<file path="config.mk">
export PLATFORM = asap7
export DESIGN_NAME = alu_cdb_unit
export DESIGN_NICKNAME = d
export VERILOG_FILES = /design/src/rtl/ooo_pkg.sv /design/src/rtl/alu_cdb_unit_result_fifo.sv /design/src/rtl/alu_cdb_unit.sv
export SDC_FILE = /design/constraint.sdc
export NUM_CORES = 1
export LEC_CHECK = 0
export BUFFER_PORTS_ARGS = -buffer_cell BUFx2_ASAP7_75t_R
export CORE_ASPECT_RATIO = 0.9
export CORE_MARGIN = 2
export CORE_UTILIZATION = 45
export CORNER = BC
export CTS_CLUSTER_SIZE = 28
export DETAILED_ROUTE_END_ITERATION = 6
export RECOVER_POWER = 100
export SLEW_MARGIN = 15
export SYNTH_ARGS = -nofsm -noshare
export SYNTH_HDL_FRONTEND = slang
export SYNTH_SLANG_ARGS = --single-unit
</file>
<file path="constraint.sdc">
# times in ps, capacitances in fF
create_clock -name clock -period 970 [get_ports clock]
set_input_delay 194 -clock clock [delete_from_list [all_inputs] [get_ports clock]]
set_output_delay 194 -clock clock [all_outputs]
set_load 2 [all_outputs]
</file>
<file path="src/rtl/ooo_pkg.sv">
// Shared types for the out-of-order core: ALU opcodes, ROB tag width, CDB packet.
// No logic, so there is no latency.
// No handshakes, so there is no backpressure.
package ooo_pkg;

  localparam int ROB_ADDR_WIDTH = 4;

  typedef enum logic [3:0] {
    ALU_ADD    = 4'd0,
    ALU_SUB    = 4'd1,
    ALU_SLL    = 4'd2,
    ALU_SLT    = 4'd3,
    ALU_SLTU   = 4'd4,
    ALU_XOR    = 4'd5,
    ALU_SRL    = 4'd6,
    ALU_SRA    = 4'd7,
    ALU_OR     = 4'd8,
    ALU_AND    = 4'd9,
    ALU_PASS_B = 4'd10
  } alu_op_e;

  typedef struct packed {
    logic [ROB_ADDR_WIDTH-1:0] tag;
    logic [31:0]               data;
  } cdb_pkt_t;

endpackage

</file>
<file path="src/rtl/alu_cdb_unit_result_fifo.sv">
// Synchronous FIFO of CDB packets with flush; the head is read combinationally.
// A push shows up at the head on the cycle after the push edge.
// The caller must not push while full unless it also pops; a pop on empty is ignored.
module result_fifo
  import ooo_pkg::*;
#(
  parameter int DEPTH     = 4,
  parameter int CNT_WIDTH = $clog2(DEPTH + 1)
) (
  input  logic                 clock,
  input  logic                 reset,
  input  logic                 flush,
  input  logic                 push,
  input  cdb_pkt_t             push_data,
  input  logic                 pop,
  output cdb_pkt_t             head,
  output logic [CNT_WIDTH-1:0] count
);

  localparam int PTR_WIDTH = (DEPTH > 1) ? $clog2(DEPTH) : 1;

  cdb_pkt_t             mem [DEPTH];
  logic [PTR_WIDTH-1:0] rd_ptr;
  logic [PTR_WIDTH-1:0] wr_ptr;
  logic                 do_push;
  logic                 do_pop;

  // A full queue can still accept a push in the same cycle as a pop.
  assign do_pop  = pop && (count != '0);
  assign do_push = push && ((count != CNT_WIDTH'(DEPTH)) || do_pop);
  assign head    = mem[rd_ptr];

  // Storage write. Entries need no reset because count guards every read.
  always_ff @(posedge clock) begin
    if (!reset && !flush && do_push) begin
      mem[wr_ptr] <= push_data;
    end
  end

  // Pointers wrap naturally because DEPTH is a power of two; count tells full from empty.
  always_ff @(posedge clock) begin
    if (reset || flush) begin
      rd_ptr <= '0;
      wr_ptr <= '0;
      count  <= '0;
    end else begin
      if (do_push) wr_ptr <= wr_ptr + PTR_WIDTH'(1);
      if (do_pop)  rd_ptr <= rd_ptr + PTR_WIDTH'(1);
      case ({do_push, do_pop})
        2'b10:   count <= count + CNT_WIDTH'(1);
        2'b01:   count <= count - CNT_WIDTH'(1);
        default: count <= count;
      endcase
    end
  end

endmodule

</file>
<file path="src/rtl/alu_cdb_unit.sv">
// Single-ALU execution unit: it registers an issued op, computes in EX, and queues the result for the CDB.
// A result issued in cycle N reaches the CDB in cycle N+2 when the queue is empty.
// issue_ready is credit-based (queue count + EX) and is independent of cdb_grant and issue_valid.
module alu_cdb_unit
  import ooo_pkg::*;
#(
  parameter int FIFO_DEPTH = 4,
  parameter int CNT_WIDTH  = $clog2(FIFO_DEPTH + 1)
) (
  input  logic                      clock,
  input  logic                      reset,
  input  logic                      flush,
  input  logic                      issue_valid,
  input  logic [3:0]                issue_alu_op,
  input  logic [31:0]               issue_src1_value,
  input  logic [31:0]               issue_src2_value,
  input  logic [ROB_ADDR_WIDTH-1:0] issue_dest_tag,
  output logic                      issue_ready,
  output logic                      cdb_valid,
  output logic [ROB_ADDR_WIDTH-1:0] cdb_tag,
  output logic [31:0]               cdb_data,
  input  logic                      cdb_grant,
  output logic [CNT_WIDTH-1:0]      result_count
);

  logic                      ex_valid;
  logic [3:0]                ex_op;
  logic [31:0]               ex_a;
  logic [31:0]               ex_b;
  logic [ROB_ADDR_WIDTH-1:0] ex_tag;
  logic [31:0]               ex_result;
  logic                      accept;
  logic [CNT_WIDTH:0]        occupancy;
  cdb_pkt_t                  head;
  cdb_pkt_t                  last_pkt;

  function automatic logic [31:0] alu_compute(input logic [3:0] op,
                                              input logic [31:0] a,
                                              input logic [31:0] b);
    logic [4:0] sh;
    sh = b[4:0];
    case (op)
      ALU_ADD:    return a + b;
      ALU_SUB:    return a - b;
      ALU_SLL:    return a << sh;
      ALU_SLT:    return {31'b0, ($signed(a) < $signed(b))};
      ALU_SLTU:   return {31'b0, (a < b)};
      ALU_XOR:    return a ^ b;
      ALU_SRL:    return a >> sh;
      ALU_SRA:    return $unsigned($signed(a) >>> sh);
      ALU_OR:     return a | b;
      ALU_AND:    return a & b;
      ALU_PASS_B: return b;
      default:    return 32'd0;
    endcase
  endfunction

  // A credit is the sum of queued results and the op in EX, so every accepted op has a slot.
  assign occupancy   = {1'b0, result_count} + {{CNT_WIDTH{1'b0}}, ex_valid};
  assign issue_ready = occupancy < (CNT_WIDTH + 1)'(FIFO_DEPTH);
  assign accept      = issue_valid && issue_ready && !flush;
  assign ex_result   = alu_compute(ex_op, ex_a, ex_b);

  // EX register captures the accepted op; a flush or reset squashes it.
  always_ff @(posedge clock) begin
    if (reset) begin
      ex_valid <= 1'b0;
      ex_op    <= '0;
      ex_a     <= '0;
      ex_b     <= '0;
      ex_tag   <= '0;
    end else begin
      ex_valid <= accept;
      if (accept) begin
        ex_op  <= issue_alu_op;
        ex_a   <= issue_src1_value;
        ex_b   <= issue_src2_value;
        ex_tag <= issue_dest_tag;
      end
    end
  end

  result_fifo #(
    .DEPTH     (FIFO_DEPTH),
    .CNT_WIDTH (CNT_WIDTH)
  ) u_result_fifo (
    .clock     (clock),
    .reset     (reset),
    .flush     (flush),
    .push      (ex_valid),
    .push_data ('{tag: ex_tag, data: ex_result}),
    .pop       (cdb_valid && cdb_grant),
    .head      (head),
    .count     (result_count)
  );

  // Remember the last presented packet so the CDB fields hold steady while the queue is empty.
  always_ff @(posedge clock) begin
    if (reset) begin
      last_pkt <= '0;
    end else if (cdb_valid) begin
      last_pkt <= head;
    end
  end

  assign cdb_valid = (result_count != '0);
  assign cdb_tag   = cdb_valid ? head.tag  : last_pkt.tag;
  assign cdb_data  = cdb_valid ? head.data : last_pkt.data;

endmodule

</file>
==> flow_summary.ini, run 1 <==
[run_status]
status = finished, final reports clean

[clock_network]
clock_latency_ps = 68
clkTransAtPathRegs_ps = 12
cts_root_buf = BUFx8
h-tree-depth = 1
clock-sinks = 262
cts_hold_buf = 0
ctsLongestPathBuffers = 3
cts.repair.resized = 0
cts_tree = done
postCtsSetupBuffers = 0
cts_buffers = 16

[synth]
synth_flop_cell = DFFHQNx1
synth_area_sq_um = 316
syn_inst = 2706
yosysSeqAreaShare = 0.242
ys_seq_elements = 262
synth_warnings = 1
synthArstFlopShare = 0
synth_cell_types = 47
syn_avg_cell_area_sq_um = 0.117
synth_nets = 2786

[setup_path]
worstPathRequired_ps = 776
arrival_ps = 445
crit_path_start_kind = flop
reg2reg_to = u_result_fifo.mem[0][26]
reg2reg_depth = 12
r2r_slack_ps = 361
reg2reg_from = ex_b[1]
setup.worst_path.end_class = primary output
critPathKind = reg -> out
path_max_fanout = 39

[timing]
post-route-min-period_ps = 639
slew_viol_final = 0
setup_viol = 0
worst_pin_slew_ps = 270
timing.final.crit_share = 0.659
max_freq_ghz = 1.56
slew_headroom = 0.155
fin_setup_tns_ps = 0
clock_skew_ps = 6.57
hold_violations = 0
worst_slack_ps = 331
rsz0062_at_grt = no

[run]
maxCapViolCount = 0

[power_and_ir_drop]
cellLeakagePower_nw = 222
powerDensity_nw_per_um2 = 4110
irDropWorstVdd_mv = 1.54

[floorplan]
core_area_sq_um = 692
num_io_pins = 118
start_util = 0.456
die_h_um = 29.1
dieArea_sq_um = 930
core.rowCount = 92
die_w_um = 31.9

[cells_and_area]
stdcell_area_sq_um = 319
area_growth_pct = 1.17
layout-drive-gt1-share = 0.448
final_core_util = 0.461
layoutNonFillerInstCount = 2839
diodes = 0
nets = 2678

[global_route]
grt_overflow = 0
grt_max_degree = 78
grt_pass1_vias = 22100
grt_pass1_wl_um = 13200
grt_use_total = 0.111

[drt]
dr.pass1.iters = 7
vias = 25800
drc = 0
ant_nets = 0
drt-vias-per-instance = 9.08
wl_per_cell_um = 3.20
drt_iter0_drc = 793
wirelength_um = 9080

[place]
port_buffers = 117
place_ws_ps = 441
gp_congestion = 0.666
dp_hpwl_um = 6730
placed_cells = 2811
placed_area_sq_um = 313

[worst_hold_path]
hold_class = reg -> reg
hold_depth = 1
whs_endpoint = u_result_fifo.mem[1][28]
hp-start = u_result_fifo.mem[1][28]
## critical path: stages, from the launching register on
cell	delay, ps
DFFHQNx1	59
AND3x1	24
BUFx2	68
INVx1	94
OA211x2	70
AOI21x1	13
BUFx2	21
## registers in the layout, summed over array words and instances (netlist names), named ones only
signal,cells
ex_valid,1
u_result_fifo.wr_ptr,2
u_result_fifo.count,3
ex_tag,4
ex_b,32
last_pkt,36
ex_op,4
u_result_fifo.rd_ptr,2
u_result_fifo.mem,144
ex_a,32
## cells in the mapped netlist (25+ instances only)
| cell | count | area, sq um |
|---|---|---|
| AND2x2 | 241 | 21.1 |
| AND3x1 | 42 | 3.67 |
| AO21x1 | 167 | 14.6 |
| AO221x1 | 39 | 5.69 |
| AO32x1 | 44 | 5.13 |
| AOI21x1 | 115 | 13.4 |
| BUFx2 | 260 | 19.0 |
| DFFHQNx1 | 262 | 76.4 |
| INVx1 | 178 | 7.79 |
| MAJx2 | 41 | 5.38 |
| NAND2x1 | 276 | 24.1 |
| NOR2x1 | 56 | 4.90 |
| OA211x2 | 315 | 36.7 |
| OA21x2 | 183 | 18.7 |
| OAI21x1 | 50 | 5.83 |
| OR2x2 | 96 | 8.40 |
| OR3x1 | 96 | 8.40 |
| XNOR2x2 | 43 | 6.90 |
| XOR2x2 | 25 | 4.01 |
## area by class of cell
class | instances | area [sq um]
fill | 3608 | 373
multi-input combinational | 1999 | 212
sequential | 262 | 76.4
timing repair buffer | 141 | 10.5
inverter | 178 | 7.79
tap | 231 | 6.74
clock buffer | 25 | 6.05
clock inverter | 3 | 0.262
## logic make-up after synthesis
logic type,after synthesis,share of synthesized area
flip-flops,262,0.242
adder cells (fa/ha/maj),44,0.0190
AO/OA/AOI/OAI,1018,0.371
AND/OR/NAND/NOR,867,0.244
XOR/XNOR,70,0.0357
buffers and inverters,445,0.0877
## per-stage QoR
| step | hold slack [ps] | power [mW] |
|---|---|---|
| finish | 35.0 | 1.31 |
| global route | 36.5 | 1.35 |
| CTS | 35.3 | 1.31 |
| detailed placement | 35.1 | 0.996 |
| global placement | 34.5 | 0.994 |
| floorplan | 33.7 | 0.936 |
## power breakdown
group / switching (mW) / total [mW] / internal [mW]
Sequential: 0.0475 / 0.503 / 0.456
Clock: 0.149 / 0.322 / 0.173
Combinational: 0.242 / 0.488 / 0.246
## metal layers
layer / up-vias / routed length [um] / global-route usage
M7: - / 0 / 0
M6: 0 / 17 / 0
M5: 16 / 224 / 0.0174
M4: 220 / 1190 / 0.0373
M3: 2009 / 4270 / 0.219
M2: 14100 / 3380 / 0.266
M1: 9401 / - / -
## how the worst max path moves through the flow
stage	to	slack [ps]	cells past startpoint	from
4_1_cts	cdb_data[14]	367	6	u_result_fifo.count[2]
5_1_grt	cdb_data[14]	306	6	u_result_fifo.count[2]
3_5_place_dp	cdb_data[6]	441	5	flop
6_report	cdb_data[20]	331	6	u_result_fifo.count[2]
3_3_place_gp	cdb_data[0]	446	5	flop
2_1_floorplan	u_result_fifo.mem[0][0]	566	18	ex_a[1]
## placed cells by master, fill, tap and decap left out, types with 50 or more instances in the layout
cell / synthesis / layout
OAI21x1: 50 / 50
OR3x1: 96 / 96
AND2x2: 241 / 241
OR2x2: 96 / 96
NOR2x1: 56 / 56
BUFx2: 260 / 130
DFFHQNx1: 262 / 259
AOI21x1: 115 / 115
NAND2x1: 276 / 276
OA21x2: 183 / 183
AO21x1: 167 / 167
OA211x2: 315 / 315
INVx1: 178 / 178
Power figures use the tool's default switching activity.
==> run 2: changes to the inputs <==
clock period = 590 ps   (was 970 ps; I/O delays follow)
==> flow_summary.ini, run 2 (synthesis results as in run 1) <==
[timing]
slew_headroom = -0.00449
hold-worst-slack_ps = 34.8
timing.final.crit_share = 0.847
max_freq_ghz = 2.00
fin_setup_tns_ps = 0
rsz0062_at_grt = no
slew_viol_final = 6
clock_skew_ps = 8.13
worst_slack_ps = 90.6
post-route-min-period_ps = 499
setup_viol = 0
worst_pin_slew_ps = 321
hold_violations = 0

[cells_and_area]
largest_reg_flops = 144
nets = 2694
area_growth_pct = 1.94
layout-drive-gt1-share = 0.452
diodes = 0
layout_commonest_cell = OA211x2
layoutNonFillerInstCount = 2854
top_regs = u_result_fifo.mem x144, last_pkt x36
stdcell_area_sq_um = 322
final_core_util = 0.465
regMostFlops = u_result_fifo.mem
mostFrequentLayoutCells = OA211x2, NAND2x1, DFFHQNx1

[drt]
drc = 0
ant_nets = 0
drt-vias-per-instance = 9.04
wirelength_um = 9190
vias = 25800
wl_per_cell_um = 3.22
drt_iter0_drc = 786
dr.pass1.iters = 6

[setup_path]
crit_top_cell = OA211x2
arrival_ps = 553
critPathKind = reg -> reg
setup.worst_path.end_class = flop
cp_num_buf_inv = 3
max_stage_delay_ps = 73
path_max_fanout = 76
cp_slowest_cell = BUFx2
crit_path_start_kind = flop
r2r_slack_ps = 91
cp_top_family = compound AO/OA/AOI/OAI gates
cp_cell_sequence = BUFx2 > INVx1 > BUFx2 > OA211x2 > OR3x1 > OAI21x1 > AOI22x1 > OA211x2 > OA211x2 > OA211x2 > AO32x1 > AOI21x1
worstPathRequired_ps = 643

[run]
maxCapViolCount = 0

[place]
placed_cells = 2827
gp_congestion = 0.675
place_ws_ps = 124
port_buffers = 117
placed_area_sq_um = 315
dp_hpwl_um = 6800

[clock_network]
clock-sinks = 262
ctsLongestPathBuffers = 3
h-tree-depth = 1
cts_hold_buf = 0
postCtsSetupBuffers = 0
cts.repair.resized = 0
clock_latency_ps = 69
cts_root_buf = BUFx8
cts_buffers = 16
clkTransAtPathRegs_ps = 13
cts_tree = done

[worst_hold_path]
hold_class = reg -> reg

[floorplan]
num_io_pins = 118
dieArea_sq_um = 930
die_w_um = 31.9
core.rowCount = 92
start_util = 0.456
die_h_um = 29.1
core_area_sq_um = 692

[power_and_ir_drop]
powerDensity_nw_per_um2 = 6800
cellLeakagePower_nw = 224
irDropWorstVdd_mv = 2.67
finalPower_mw = 2.19

[global_route]
grt_pass1_wl_um = 13400
grt_pass1_vias = 22300
grt_max_degree = 109
grt_overflow = 0
grt_use_total = 0.113

[run_status]
violations = slew limit
status = finished, violations left
-- run 2: changes by cell type in the layout (fill, tap and decap cells not counted), moves of 2 or more --
cell    previous run  this run
BUFx3             14        28
BUFx2            130       127
BUFx6f             0         3
INVx2              0         2
INVx1            178       176
BUFx4f             3         1
-- run 2: worst reg2reg max path: cells and delay by family (launching register included) --
family                 cells  stage delay (ps)
DFF                        1               39
and+or+nand+nor            1               26
buffers and inverters      3              146
AOI/OAI and AO/OA          8              274
-- run 2: layout make-up --
| type | count | area (sq um) |
|---|---|---|
| sequential | 262 | 76.4 |
| timing repair buffer | 157 | 12.1 |
| inverter | 178 | 7.81 |
| clock buffer | 22 | 6.11 |
| multi-input combinational | 1999 | 212 |
| clock inverter | 5 | 1.01 |
| tap | 231 | 6.74 |
| fill | 3678 | 370 |
-- run 2: worst paths after layout --
kind	from	endpoint	cells after the start
min reg2reg	u_result_fifo.mem[2][28]	u_result_fifo.mem[2][28]	1
min	u_result_fifo.mem[2][28]	u_result_fifo.mem[2][28]	1
max reg2reg	ex_b[0]	u_result_fifo.mem[0][26]	12
max	ex_b[0]	u_result_fifo.mem[0][26]	12
-- run 2: layer usage --
metal	vias up	wire length [um]	track usage
M6	0	11	0
M3	2046	4340	0.225
M7	-	0	0
M4	262	1180	0.0382
M1	9433	-	-
M2	14100	3330	0.262
M5	12	327	0.0242
-- run 2: power breakdown --
group | internal [mW] | leakage, nW | switching [mW]
clock network | 0.300 | 6.64 | 0.259
registers | 0.749 | 39.1 | 0.0786
logic | 0.407 | 178 | 0.393
==> run 3: changes to the inputs <==
ABC_AREA = 1   (was unset)
clock period = 460 ps   (was 590 ps; I/O delays follow)
==> flow_summary.ini, run 3 <==
[run_status]
status = finished, final reports clean

[floorplan]
die_h_um = 30.9
core.rowCount = 99
core_area_sq_um = 798
die_w_um = 33.9
num_io_pins = 118
dieArea_sq_um = 1050
start_util = 0.454

[drt]
wl_per_cell_um = 3.02
drc = 0
drt-vias-per-instance = 8.15
dr.pass1.iters = 4
drt_iter0_drc = 529
vias = 28300
wirelength_um = 10500
ant_nets = 0

[setup_path]
path_max_fanout = 72
max_stage_delay_ps = 96
crit_path_start_kind = flop
cp_num_buf_inv = 2
setup.worst_path.end_class = primary output
r2r_slack_ps = 40
cp_top_family = buffers and inverters
worstPathRequired_ps = 368
reg2reg_depth = 7
cp_slowest_cell = BUFx2
critPathKind = reg -> out
arrival_ps = 330
reg2reg_from = u_result_fifo.count[0]
cp_cell_sequence = BUFx2 > AO21x1 > AOI21x1 > AO21x1 > OA21x2 > BUFx2
reg2reg_to = u_result_fifo.mem[2][10]

[synth]
synthArstFlopShare = 0
synthTopCellsByArea = DFFHQNx1, NAND2x1, OAI21x1
synth_area_sq_um = 363
yosysSeqAreaShare = 0.211
synth_most_common_cell = NAND2x1
ys_seq_elements = 262
synth_top_area_share = 0.211
synth_nets = 3331
syn_inst = 3251
synth_top_area_cell = DFFHQNx1
synth_warnings = 1
syn_avg_cell_area_sq_um = 0.112
synth_flop_cell = DFFHQNx1
synthTopCellsByCount = NAND2x1, NOR2x1, OAI21x1
synth_cell_types = 44

[power_and_ir_drop]
cellLeakagePower_nw = 243
irDropWorstVdd_mv = 3.30
powerDensity_nw_per_um2 = 7810

[cells_and_area]
mostFrequentLayoutCells = NAND2x1, NOR2x1, OAI21x1
layout_commonest_cell = NAND2x1
nets = 3289
diodes = 0
regMostFlops = u_result_fifo.mem
layout-drive-gt1-share = 0.226
largest_reg_flops = 144
area_growth_pct = 1.64
top_regs = u_result_fifo.mem x144, last_pkt x36

[place]
gp_congestion = 0.686
dp_hpwl_um = 8250
port_buffers = 117

[timing]
slew_viol_final = 0
post-route-min-period_ps = 422
hold_violations = 0
worst_pin_slew_ps = 253
setup_viol = 0
clock_skew_ps = 6.99
slew_headroom = 0.210
max_freq_ghz = 2.37
rsz0062_at_grt = no
fin_setup_tns_ps = 0
hold-worst-slack_ps = 32.6
timing.final.crit_share = 0.918

[global_route]
grt_max_degree = 74
grt_pass1_vias = 24200
busiest_layer = M2
grt_pass1_wl_um = 15000
grt_overflow = 0
gr-usage-m4 = 0.0449
m3_usage = 0.225
grt_use_total = 0.115
m2_usage = 0.272

[clock_network]
h-tree-depth = 1
cts_buffers = 17
cts_hold_buf = 0
cts_tree = done
postCtsSetupBuffers = 0
ctsLongestPathBuffers = 3
clock-sinks = 262
cts_root_buf = BUFx8
clock_latency_ps = 71
cts.repair.resized = 0
clkTransAtPathRegs_ps = 16

[worst_hold_path]
whs_endpoint = ex_valid
hold_class = in -> reg
hold_depth = 2
hp-start = issue_valid

[run]
maxCapViolCount = 0
## run 3: worst max path at each step
stage | slack, ps | cells past startpoint | end
finish | 38 | 6 | cdb_data[19]
global route | 26 | 6 | cdb_data[19]
CTS | 48 | 6 | cdb_data[22]
detailed placement | 102 | 12 | u_result_fifo.mem[3][16]
global placement | 103 | 12 | u_result_fifo.mem[1][16]
floorplan | 149 | 15 | u_result_fifo.mem[0][31]
## run 3: worst reg2reg max path: stages, from the launching register on
cell and delay, ps:
DFFHQNx1 55, AND2x2 57, AO21x1 48, INVx1 19, AND3x1 79, BUFx2 84, NOR2x1 50, AOI21x1 14
## run 3: per-stage QoR
| stage | setup slack, ps | instances | instance area [sq um] | total power [mW] | utilization |
|---|---|---|---|---|---|
| finish | 37.7 | 3468 | 369 | 2.88 | 0.462 |
| global route | 26.0 | 3468 | 369 | 2.96 | 0.462 |
| CTS | 47.6 | 3468 | 370 | 2.88 | 0.463 |
| detailed placement | 102 | 3438 | 363 | 2.20 | 0.455 |
| global placement | 103 | 3438 | 363 | 2.19 | 0.455 |
| floorplan | 149 | 3251 | 363 | 2.05 | - |
## run 3: cells by family after synthesis
kind of cell             count (synthesis)  share of synthesized area
AO/OA/AOI/OAI                         1240                      0.375
XOR/XNOR                                54                     0.0239
adder cells (fa/ha/maj)                  8                    0.00350
buffers and inverters                  567                     0.0998
flip-flops                             262                      0.211
AND/OR/NAND/NOR                       1120                      0.287
## run 3: metal layers
layer | wire length, um | vias to the layer above
M7 | 10 | -
M6 | 1 | 2
M2 | 3950 | 15600
M5 | 252 | 4
M4 | 1400 | 168
M1 | - | 10600
M3 | 4870 | 1898
## run 3: cell type report
| class | instances | area (sq um) |
|---|---|---|
| Fill cell | 4252 | 429 |
| Multi-Input combinational cell | 2422 | 250 |
| Sequential cell | 262 | 76.5 |
| Inverter | 332 | 14.8 |
| Timing Repair Buffer | 174 | 13.7 |
| Tap cell | 248 | 7.23 |
| Clock buffer | 21 | 5.44 |
| Clock inverter | 9 | 1.18 |
## run 3: report_power, final
group	switching [mW]	total (mW)	internal [mW]
clock	0.352	0.696	0.344
combinational	0.723	1.16	0.434
sequential	0.0656	1.03	0.960
total	1.14	2.88	1.74
